<file path="src/rtl/apb_master_arb.sv">
// Round-robin arbiter that lets N_REQ requesters share a single APB master port.
// Exactly one APB transfer is in flight: IDLE (grant) -> SETUP -> ACCESS -> IDLE.
module apb_master_arb #(
    parameter int N_REQ      = 2,
    parameter int ADDR_WIDTH = 32,
    parameter int DATA_WIDTH = 32,
    localparam int ID_W      = (N_REQ > 1) ? $clog2(N_REQ) : 1
) (
    input  logic                        pclk,
    input  logic                        preset_n,
    input  logic [N_REQ-1:0]            req_valid,
    output logic [N_REQ-1:0]            req_ready,
    input  logic [N_REQ*ADDR_WIDTH-1:0] req_addr,
    input  logic [N_REQ-1:0]            req_write,
    input  logic [N_REQ*DATA_WIDTH-1:0] req_wdata,
    output logic                        rsp_valid,
    output logic [ID_W-1:0]             rsp_id,
    output logic [DATA_WIDTH-1:0]       rsp_rdata,
    output logic                        rsp_slverr,
    output logic [ADDR_WIDTH-1:0]       paddr,
    output logic                        psel,
    output logic                        penable,
    output logic                        pwrite,
    output logic [DATA_WIDTH-1:0]       pwdata,
    input  logic                        pready,
    input  logic [DATA_WIDTH-1:0]       prdata,
    input  logic                        pslverr
);

    localparam logic [1:0] S_IDLE   = 2'd0;
    localparam logic [1:0] S_SETUP  = 2'd1;
    localparam logic [1:0] S_ACCESS = 2'd2;

    logic [1:0]      state;
    logic [ID_W-1:0] ptr;
    logic [ID_W-1:0] xfer_id;
    logic [ID_W-1:0] cand;
    logic [ID_W-1:0] gnt_idx;
    logic            gnt_found;
    logic [ID_W-1:0] ptr_next;

    // Rotating search: the first valid requester at or after ptr wins.
    always_comb begin
        gnt_found = 1'b0;
        gnt_idx   = '0;
        cand      = '0;
        for (int i = 0; i < N_REQ; i++) begin
            cand = ID_W'((32'(ptr) + i) % N_REQ);
            if (!gnt_found && req_valid[cand]) begin
                gnt_found = 1'b1;
                gnt_idx   = cand;
            end
        end
    end

    assign ptr_next = (gnt_idx == ID_W'(N_REQ - 1)) ? '0 : gnt_idx + 1'b1;

    // Acceptance is only offered in IDLE and never while reset is held.
    assign req_ready = (preset_n && state == S_IDLE && gnt_found)
                     ? (N_REQ'(1) << gnt_idx) : '0;

    assign psel    = (state == S_SETUP) || (state == S_ACCESS);
    assign penable = (state == S_ACCESS);

    always_ff @(posedge pclk or negedge preset_n) begin
        if (!preset_n) begin
            state      <= S_IDLE;
            ptr        <= '0;
            xfer_id    <= '0;
            paddr      <= '0;
            pwrite     <= 1'b0;
            pwdata     <= '0;
            rsp_valid  <= 1'b0;
            rsp_id     <= '0;
            rsp_rdata  <= '0;
            rsp_slverr <= 1'b0;
        end else begin
            rsp_valid <= 1'b0;
            case (state)
                S_IDLE: begin
                    if (gnt_found) begin
                        paddr   <= req_addr[gnt_idx*ADDR_WIDTH +: ADDR_WIDTH];
                        pwrite  <= req_write[gnt_idx];
                        pwdata  <= req_wdata[gnt_idx*DATA_WIDTH +: DATA_WIDTH];
                        xfer_id <= gnt_idx;
                        ptr     <= ptr_next;
                        state   <= S_SETUP;
                    end
                end
                S_SETUP: begin
                    state <= S_ACCESS;
                end
                S_ACCESS: begin
                    if (pready) begin
                        rsp_valid  <= 1'b1;
                        rsp_id     <= xfer_id;
                        rsp_slverr <= pslverr;
                        rsp_rdata  <= pwrite ? '0 : prdata;
                        state      <= S_IDLE;
                    end
                end
                default: begin
                    state <= S_IDLE;
                end
            endcase
        end
    end

endmodule

</file>
<file path="config.mk">
export PLATFORM = ihp-sg13g2
export DESIGN_NAME = apb_master_arb
export DESIGN_NICKNAME = d
export VERILOG_FILES = /design/src/rtl/apb_master_arb.sv
export SDC_FILE = /design/constraint.sdc
export NUM_CORES = 1
export LEC_CHECK = 0
export BUFFER_PORTS_ARGS = -buffer_cell sg13g2_buf_4
export CAP_MARGIN = 10
export CORE_ASPECT_RATIO = 1.2
export CORE_MARGIN = 24
export CORE_UTILIZATION = 50
export CTS_BUF_LIST = sg13g2_buf_4
export DETAILED_ROUTE_END_ITERATION = 6
export PLACE_DENSITY = 0.86
export SLEW_MARGIN = 20
export SYNTH_ARGS = -nofsm -noshare
export SYNTH_HDL_FRONTEND = slang
export SYNTH_SLANG_ARGS = --single-unit
</file>
<file path="constraint.sdc">
create_clock -name pclk -period 1.15 [get_ports pclk]
set_input_delay 0.115 -clock pclk [delete_from_list [all_inputs] [get_ports pclk]]
set_output_delay 0.115 -clock pclk [all_outputs]
set_load 0.01 [all_outputs]
</file>
Word level (Yosys, flattened, before mapping)
Cells that the tools add are included.

Output and inout port bits: 104. Word-level logic and storage cells: 49. Bits in registers: 104. Bits of input ports: 168.

Magnitude comparators: 3. Reductions and logical operators: 9. Muxes and demuxes: 18. Shifts and indexed selects: 3. Equality and inequality tests: 4. $add $sub $neg: 2.

Operators with widths (count): $shiftx A64 B7 Y32 (2); $mux W32 (1); $mux W1 (13); $lt A1 B2 Y1 const B (3); $mux W2 (3); $pmux W2 S3 (1); $reduce_and A2 Y1 (3); $logic_and A1 B1 Y1 (3); $add A1 B1 Y1 const B (2); $eq A2 B1 Y1 const B (1); $eq A2 B2 Y1 const B (1); $logic_not A2 Y1 (1); $ne A2 B1 Y1 const B (1); $ne A2 B2 Y1 const B (1); $shl A1 B1 Y2 const A (1); $logic_not A1 Y1 (1); $logic_or A1 B1 Y1 (1).

Logic depth before layout (Yosys ltp)
Gate-level depths: netlist of the first run.

Depth in word-level cells: 8. Gate-level depth with buffers: 6. Gate-level depth less buffers: 3.

Least setup slack after synthesis of the first run
No wires, ideal clock.

Path type: register -> register. From: reg state[1]. To: reg paddr[10]. Buffers on the path: 3. Period minus slack after synthesis: 825 ps. Slack: 325 ps. Setup time: 126 ps. Data arrival time: 699 ps. Cell stages (with the launch flop): 7. Data required time: 1024 ps. Path through: dfrbpq_1 > or2_1 > buf_4 > buf_16 > buf_16 > o21ai_1 > nand3_1.

Word-level cells in the longest chain between the ends: 2.

RTL lines: from (decl) (RTL line 34) `logic [1:0] state;`; from (signal assigned) (RTL line 67) `state <= S_IDLE;`; from (signal assigned) (RTL line 87) `state <= S_SETUP;`; from (signal assigned) (RTL line 91) `state <= S_ACCESS;`; $logic_not A2 Y1 (RTL line 79) `case (state)`; $reduce_and A2 Y1 (no line); to (signal assigned) (RTL line 82) `paddr <= req_addr[gnt_idx*ADDR_WIDTH +: ADDR_WIDTH];`; to (decl) (RTL line 20) `output logic [ADDR_WIDTH-1:0] paddr,`.

No other way between the ends. A chain may end at the register's enable or synchronous reset.

Worst setup path in the final report of the first run
From: reg state[1]. To: reg paddr[19].

The elaborated chain is that of the path after synthesis.

==> results of run 1 <==
==> worst max-delay path, cell delays in order, from the launching register on <==
cell and delay (ns):
dfrbpq_2 0.20, nor2_2 0.11, buf_8 0.11, buf_1 0.13, buf_2 0.13, buf_2 0.13
nand4_1 0.18, nand3_1 0.11
==> registers in the layout (all words and copies together) (netlist names) <==
| register | cells |
|---|---|
| pwrite | 1 |
| state | 2 |
| pwdata | 32 |
| ptr | 1 |
| xfer_id | 1 |
| rsp_valid | 1 |
| paddr | 32 |
| rsp_slverr | 1 |
| rsp_rdata | 32 |
| rsp_id | 1 |
==> cell type report <==
type                            instances  area [um^2]  share of cell area, %
Clock inverter                          8        43.55                 0.2697
Sequential cell                       104         5100                  31.59
Multi-Input combinational cell        377         3620                  22.42
Clock buffer                           17        246.8                  1.528
Inverter                                4        21.77                 0.1349
Timing Repair Buffer                  538         7112                  44.05
==> metal layers <==
metal	routed length, um	vias to the layer above	GRT usage [%]
Metal3	16880	564	20.04
Metal4	3718	10	0.8444
Metal1	-	3127	-
Metal5	31	-	0
Metal2	20250	3617	33.66
==> power by group <==
group | switching (mW) | total (mW) | internal [mW]
Clock | 0.856 | 1.42 | 0.563
Sequential | 0.809 | 8.09 | 7.28
Combinational | 3.83 | 7.51 | 3.68
Total | 5.49 | 17.0 | 11.5
==> final timing paths <==
path	start	to	slack [ns]	depth (start not counted)
min in group asynchronous	preset_n	paddr[12]$_DFFE_PN0P_	0.03	1
max reg2reg	state[1]$_DFFE_PN0P_	paddr[19]$_DFFE_PN0P_	-0.07	7
min reg2reg	rsp_rdata[8]$_DFFE_PN0P_	rsp_rdata[8]$_DFFE_PN0P_	0.29	2
min	req_wdata[39]	pwdata[7]$_DFFE_PN0P_	0.0006	3
max	state[1]$_DFFE_PN0P_	paddr[19]$_DFFE_PN0P_	-0.07	7
max in group asynchronous	preset_n	pwdata[26]$_DFFE_PN0P_	0.58	4
==> synth_stat cells <==
cell type / n
nor2_2: 2
buf_16: 4
nand2b_1: 35
buf_2: 29
nand4_1: 130
o21ai_1: 101
nand2_1: 34
and2_1: 1
mux2_1: 1
dfrbpq_1: 104
nor2_1: 2
or2_1: 1
nand2b_2: 1
buf_4: 11
nand3b_1: 1
buf_8: 15
nand3_1: 66
and3_1: 1
inv_1: 4
nand2_2: 1
buf_1: 13
==> repair_timing <==
action | 4_1_cts | 5_1_grt
hold endpoints to repair | 64 | 35
resized for setup | 6 | 13
hold buffers | 70 | 42
setup buffers | 8 | 7
pin swaps | 4 | 10
setup endpoints to repair | 2 | 31
==> placed cells by master, fill, tap and decap left out, types with 3 or more instances in the layout <==
cell           instances
buf_1                118
buf_2                 23
buf_4                293
buf_8                  9
dfrbpq_1             101
dfrbpq_2               3
dlygate4sd3_1        112
inv_1                 12
nand2_1               34
nand2b_1              35
nand3_1               66
nand4_1              130
o21ai_1              101
==> kinds of logic (layout without fill, tap and decap cells) <==
| family | Yosys count | after routing |
|---|---|---|
| and+or+nand+nor | 275 | 275 |
| DFF | 104 | 104 |
| AOI/OAI and AO/OA | 101 | 101 |
| buffers and inverters | 76 | 567 |
| muxes | 1 | 1 |
==> impl_metrics.ini, run 1 <==
[grt]
grt_antenna_before_repair = 0
first_global_vias = 6562
grt_overflow_total = 0
grt_use_total_pct = 13.19
grt_pass1_wl_um = 50920
grt_max_degree = 17

[placement]
dp_slack_ns = 0.04742
placed_cells = 896
post_dp_cell_area_um2 = 13850
dp_hpwl_um = 25490
place_congestion = 0.6466
port_buffers = 271

[logic_synthesis]
syn-num-nets = 725
synthMuxAreaShare_pct = 0.1854
syn_inst = 557
ys_types = 21
synth_area_um2 = 9787
yosys.area_share.xor_xnor_pct = 0
synth-simple-area-share_pct = 27.42
yosysTopAreaCellShare_pct = 52.06
yosysWarnings = 1
synth_comb_area_leader = simple AND/OR/NAND/NOR gates
synth_area_leaders = dfrbpq_1 (52%), nand4_1 (14%), o21ai_1 (9.4%), nand3_1 (6.1%), buf_8 (3.6%)
synth_seq_cells = 104
synth-compound-area-share_pct = 9.362
yosysSeqAreaShare_pct = 52.06
yosysTopAreaCell = dfrbpq_1
avgSynthCellArea_um2 = 17.57

[timing]
tightest_slew_ns = 0.2631
fmax_ghz = 0.8184
period_share_pct = 106.2
finalSetupViolations = 7
relSlewSlack_pct = 89.51
min_period_ns = 1.222
hold_viol = 0
worst_slack_ns = -0.07184
drv_slew = 0
fin_skew_ns = 0.01712
rsz0062_at_grt = true
fanout_violations = 1
setup_tns_ns = -0.1382
hold_ws_ns = 0.0006178

[pwr]
total_power_mw = 17.02
power.leakage_nw = 371.6
irDropWorstVdd_mv = 15.64
powerDensity_nw_per_um2 = 1054

[clocking]
cts_buffer_depth = 2
htree_levels = 4
clkSinkCount = 104
clkLatencyLatePin_ns = 0.31
cts_made_buffers = 17
cts_tree = built
cts.clk_slew.worst_paths_ns = 0.06
cts-root-buf = buf_4

[floorplanning]
start_util_pct = 52.00
io_pins = 272
nWellTaps = 0
die_w_um = 175.7
coreArea_um2 = 18820
die_h_um = 201.3
dieArea_um2 = 35360
rows = 39

[cells_and_area]
fillerInstances = 516
final_area_um2 = 16140
final_nets = 1210
finalNonFillerCells = 1048
syn_to_final_growth_pct = 64.96
drive_above_1_share_pct = 31.77
final_core_util_pct = 85.77
n_antenna_cell = 0

[setup_path]
crit_path_end_kind = register
required_ns = 1.32
arrival_ns = 1.39
critPathMaxFanout = 7
critPathKind = register to register
critPathLaunchType = register

[route]
via_per_inst = 6.983
wl_per_cell_um = 39.01
vias = 7318
drc = 0
drt-total-wl_um = 40890
dr.pass1.iters = 4
drtAntennaViolNets = 0
drt_iter0_markers = 751

[run_status]
status = finished, violations left
failed_checks = max-fanout violations, negative setup slack

[worst_hold_path]
hold_path.class = input pin to register

[run]
maxCapViolations = 0
(Power assumes the default switching activity.)
==> run 2, diff against run 1 <==
CORE_UTILIZATION = 40   (was 50)
PLACE_DENSITY = 0.71   (was 0.86)
==> impl_metrics.ini, run 2 (synthesis gave the netlist of run 1 again) <==
[grt]
metal3_usage_pct = 16.92
grt_overflow_total = 0
first_global_vias = 6295
grtUsagemetal4_pct = 0.1273
grt_antenna_before_repair = 0
grt_use_total_pct = 10.15
grt_pass1_wl_um = 47460
use_metal2_pct = 24.30
grt_max_degree = 17
grt_busiest_layer = Metal2

[timing]
relSlewSlack_pct = 91.03
worst_slack_ns = 0.02634
hold_viol = 0
rsz0062_at_grt = true
fmax_ghz = 0.8900
tightest_slew_ns = 0.2248
period_share_pct = 97.71
fanout_violations = 1
hold_ws_ns = 0.01020
finalSetupViolations = 0
fin_skew_ns = 0.006335
drv_slew = 0
min_period_ns = 1.124

[route]
drt-total-wl_um = 33760
dr.pass1.iters = 5
drc = 0
wl_per_cell_um = 32.77
drtAntennaViolNets = 0
vias = 6250
via_per_inst = 6.068
drt_iter0_markers = 443

[floorplanning]
dieArea_um2 = 41850
coreArea_um2 = 23710
nWellTaps = 0
die_h_um = 219.4
start_util_pct = 41.28
die_w_um = 190.8
io_pins = 272
rows = 44

[placement]
port_buffers = 271
place_congestion = 0.6147
dp_slack_ns = 0.08886
dp_hpwl_um = 26280

[pwr]
power.switching_mw = 4.874
irDropWorstVdd_mv = 17.61
power.leakage_nw = 658.2
powerDensity_nw_per_um2 = 1033
comb_power_share_pct = 43.0
seqPwrFrac_pct = 48.7
netSwitchingFraction_pct = 29.74
p_int_mw = 11.51
power_frac_clock_pct = 8.3

[setup_path]
arrival_ns = 1.01
crit_path_top_delay_cell = dfrbpq_2
required_ns = 1.03
critPathMaxFanout = 6
critPathKind = register to primary output
r2r_cells = 7
critPathLaunchType = register
cp_num_cells = 5
cp_slowest_stage_delay_ns = 0.20
crit_family = simple AND/OR/NAND/NOR gates
crit_path_end_kind = primary output
crit_chain = nand2b_2 > buf_8 > nand3_1 > nor2_2 > buf_4
worst-path-buf-inv = 2

[clocking]
cts-root-buf = buf_4
clkSinkCount = 104
clkLatencyLatePin_ns = 0.30
cts_buffer_depth = 2
cts_made_buffers = 17
cts.clk_slew.worst_paths_ns = 0.05
cts_tree = built
htree_levels = 4

[run_status]
status = finished, violations left
failed_checks = max-fanout violations

[cells_and_area]
n_antenna_cell = 0
multi_input_area_um2 = 3622
fillerInstances = 1074
final_cell_mix = buf_4 (293), nand4_1 (130), buf_1 (117)
final_core_util_pct = 66.93
reg.largest.list = paddr: 32 flops, pwdata: 32 flops, rsp_rdata: 32 flops
register_area_um2 = 5100
final_nets = 1192
syn_to_final_growth_pct = 62.14
final_common_cell = buf_4
drive_above_1_share_pct = 32.62

[worst_hold_path]
hold_path.class = input pin to register
whs_path_depth = 3

[run]
maxCapViolations = 0
[run 2: what timing repair did]
item,in CTS,in global routing
resized for setup,6,7
hold endpoints to repair,56,34
setup buffers,6,3
pin swaps,3,4
gates cloned,0,0
hold buffers,56,36
setup endpoints to repair,2,23
[run 2: worst register-to-register path, delay by kind of cell (launching register included)]
kind	cells	stage delay [ns]
buffers and inverters	4	0.45
flip-flops	1	0.21
AND/OR/NAND/NOR	3	0.32
[run 2: power groups by stage]
stage / sequential, mW / combinational [mW] / clock (mW)
2_1_floorplan: 8.14 / 3.33 / 0
3_3_place_gp: 8.00 / 6.48 / 0
3_5_place_dp: 8.04 / 6.60 / 0
4_1_cts: 7.98 / 6.80 / 1.40
5_1_grt: 8.11 / 7.60 / 1.51
6_report: 7.98 / 7.05 / 1.36
[run 2: cell type report]
type / instances / area share [%]
clock buffer: 17 / 1.555
inverter: 4 / 0.1372
timing repair buffer: 520 / 43.07
clock inverter: 8 / 0.2744
sequential: 104 / 32.14
multi-input combinational: 377 / 22.82
[run 2: per-layer routing]
metal / part of all wire (%) / wire, um
Metal3: 46 / 15500
Metal2: 50 / 17010
Metal5: 0.17 / 56
Metal4: 3.5 / 1198
[run 2: path summary, 6_finish.rpt]
| kind | from | slack [ns] | to |
|---|---|---|---|
| max | ptr$_DFFE_PN0P_ | 0.03 | req_ready[1] |
| min | prdata[9] | 0.01 | rsp_rdata[9]$_DFFE_PN0P_ |
| max reg2reg | state[1]$_DFFE_PN0P_ | 0.05 | paddr[12]$_DFFE_PN0P_ |
| min reg2reg | rsp_rdata[13]$_DFFE_PN0P_ | 0.30 | rsp_rdata[13]$_DFFE_PN0P_ |
| max in group asynchronous | preset_n | 0.70 | rsp_id$_DFFE_PN0P_ |
| min in group asynchronous | preset_n | 0.05 | paddr[21]$_DFFE_PN0P_ |
[run 2: stage by stage]
stage | std cells | power [mW] | area, um^2 | setup TNS, ns
3_5_place_dp | 904 | 14.64 | 13960 | 0
6_report | 1030 | 16.39 | 15870 | 0
3_3_place_gp | 903 | 14.48 | 13950 | 0
5_1_grt | 1030 | 17.22 | 15870 | -0.1505
4_1_cts | 991 | 16.17 | 15230 | 0
2_1_floorplan | 557 | 11.47 | 9787 | 0
==> run 3, diff against run 2 <==
MAX_ROUTING_LAYER = Metal4   (was unset)
==> impl_metrics.ini, run 3 (synthesis gave the netlist of run 1 again) <==
[cells_and_area]
final_common_cell = buf_4
drive_above_1_share_pct = 32.62
reg.largest.list = paddr: 32 flops, pwdata: 32 flops, rsp_rdata: 32 flops
final_cell_mix = buf_4 (293), nand4_1 (130), buf_1 (117)
final_core_util_pct = 66.93
final_nets = 1192
n_antenna_cell = 0
syn_to_final_growth_pct = 62.14

[clocking]
cts_made_buffers = 17
clkLatencyLatePin_ns = 0.29
cts_buffer_depth = 2
cts-root-buf = buf_4
cts_tree = built
clkSinkCount = 104
htree_levels = 4
cts.clk_slew.worst_paths_ns = 0.05

[setup_path]
critPathLaunchType = register
crit_chain = nor2_2 > buf_8 > and3_1 > and2_1 > buf_4
critPathKind = register to primary output
worstReg2RegStart = state[1]$_DFFE_PN0P_
cp_slowest_stage_delay_ns = 0.20
rrSetupSlack_ns = 0.04
crit_start = state[1]$_DFFE_PN0P_
worst-path-buf-inv = 2
crit_family = simple AND/OR/NAND/NOR gates
critPathMaxFanout = 4
arrival_ns = 1.01
crit_path_end_kind = primary output
required_ns = 1.03
crit_path_top_delay_cell = dfrbpq_2

[grt]
grt_pass1_wl_um = 47640
grt_overflow_total = 0
grt_antenna_before_repair = 0
grt_use_total_pct = 14.06
first_global_vias = 6363
grt_max_degree = 17

[run_status]
status = finished, violations left
failed_checks = max-fanout violations

[pwr]
power.leakage_nw = 658.2
comb_power_share_pct = 43.0
powerDensity_nw_per_um2 = 1033
seqPwrFrac_pct = 48.7
power.switching_mw = 4.876
power_frac_clock_pct = 8.2
irDropWorstVdd_mv = 17.57
netSwitchingFraction_pct = 29.75
p_int_mw = 11.51

[timing]
rsz0062_at_grt = true
worst_slack_ns = 0.02868
fmax_ghz = 0.8918
period_share_pct = 97.51
fanout_violations = 1
relSlewSlack_pct = 90.82
fin_skew_ns = 0.005196
finalSetupViolations = 0
hold_viol = 0
min_period_ns = 1.121
setup_tns_ns = 0
drv_slew = 0
tightest_slew_ns = 0.2303

[floorplanning]
nWellTaps = 0
io_pins = 272
die_h_um = 219.4
coreArea_um2 = 23710
dieArea_um2 = 41850
start_util_pct = 41.28
rows = 44
die_w_um = 190.8

[route]
vias = 6277
drt-total-wl_um = 33780
drc = 0
wl_per_cell_um = 32.79
drtAntennaViolNets = 0
via_per_inst = 6.094
drt_iter0_markers = 523
dr.pass1.iters = 5

[worst_hold_path]
min_from = prdata[9]
hold_path.class = input pin to register

[placement]
dp_slack_ns = 0.08886
port_buffers = 271
place_congestion = 0.7738
dp_hpwl_um = 26280

[run]
maxCapViolations = 0
## run 3: cell counts in the layout (fill, tap and decap cells not counted)
Identical to the previous run, type by type.
## run 3: worst reg2reg max path, delay by kind of cell, from the launching register on
family	cells	stage delay, ns
buffers and inverters	4	0.45
and+or+nand+nor	3	0.32
DFF	1	0.20
## run 3: final timing paths
check / endpoint / cells past startpoint
max in group asynchronous: rsp_id$_DFFE_PN0P_ / 3
min in group asynchronous: paddr[21]$_DFFE_PN0P_ / 1
worst max register to register: paddr[12]$_DFFE_PN0P_ / 7
worst max-delay path: req_ready[0] / 5
worst min register to register: rsp_rdata[13]$_DFFE_PN0P_ / 2
worst min-delay path: rsp_rdata[9]$_DFFE_PN0P_ / 3
## run 3: metal layers
metal / global-route usage, % / routed length, um / up-vias
Metal1: - / - / 3092
Metal2: 24.21 / 16990 / 2969
Metal3: 16.92 / 15610 / 216
Metal4: 0.2334 / 1182 / 0
Metal5: - / 0 / -
## run 3: power groups by stage
stage | Combinational (mW) | Clock, mW | Sequential [mW]
CTS | 6.80 | 1.40 | 7.98
detailed placement | 6.60 | 0 | 8.04
global route | 7.60 | 1.51 | 8.11
floorplan | 3.33 | 0 | 8.14
global placement | 6.48 | 0 | 8.00
finish | 7.05 | 1.35 | 7.99
## run 3: layout make-up
type / count / area, um^2
clock buffer: 17 / 246.8
fill: 1074 / 7842
inverter: 4 / 21.77
sequential: 104 / 5100
timing repair buffer: 520 / 6835
clock inverter: 8 / 43.55
multi-input combinational: 377 / 3622
## run 3: timing repair
item / 4_1_cts / 5_1_grt
gates resized for setup: 6 / 7
hold endpoints to repair: 56 / 34
pin swaps: 3 / 4
setup buffers: 6 / 3
hold buffers: 56 / 36
endpoints found under the setup margin: 2 / 23
## run 3: per-stage QoR
step | area [um^2] | power, mW | instances | hold WS, ns
2_1_floorplan | 9787 | 11.47 | 557 | 0.1968
3_3_place_gp | 13950 | 14.48 | 903 | 0.2755
3_5_place_dp | 13960 | 14.64 | 904 | 0.2801
4_1_cts | 15230 | 16.17 | 991 | 0.0002226
5_1_grt | 15870 | 17.22 | 1030 | 0.0001288
6_report | 15870 | 16.39 | 1030 | 0.01271
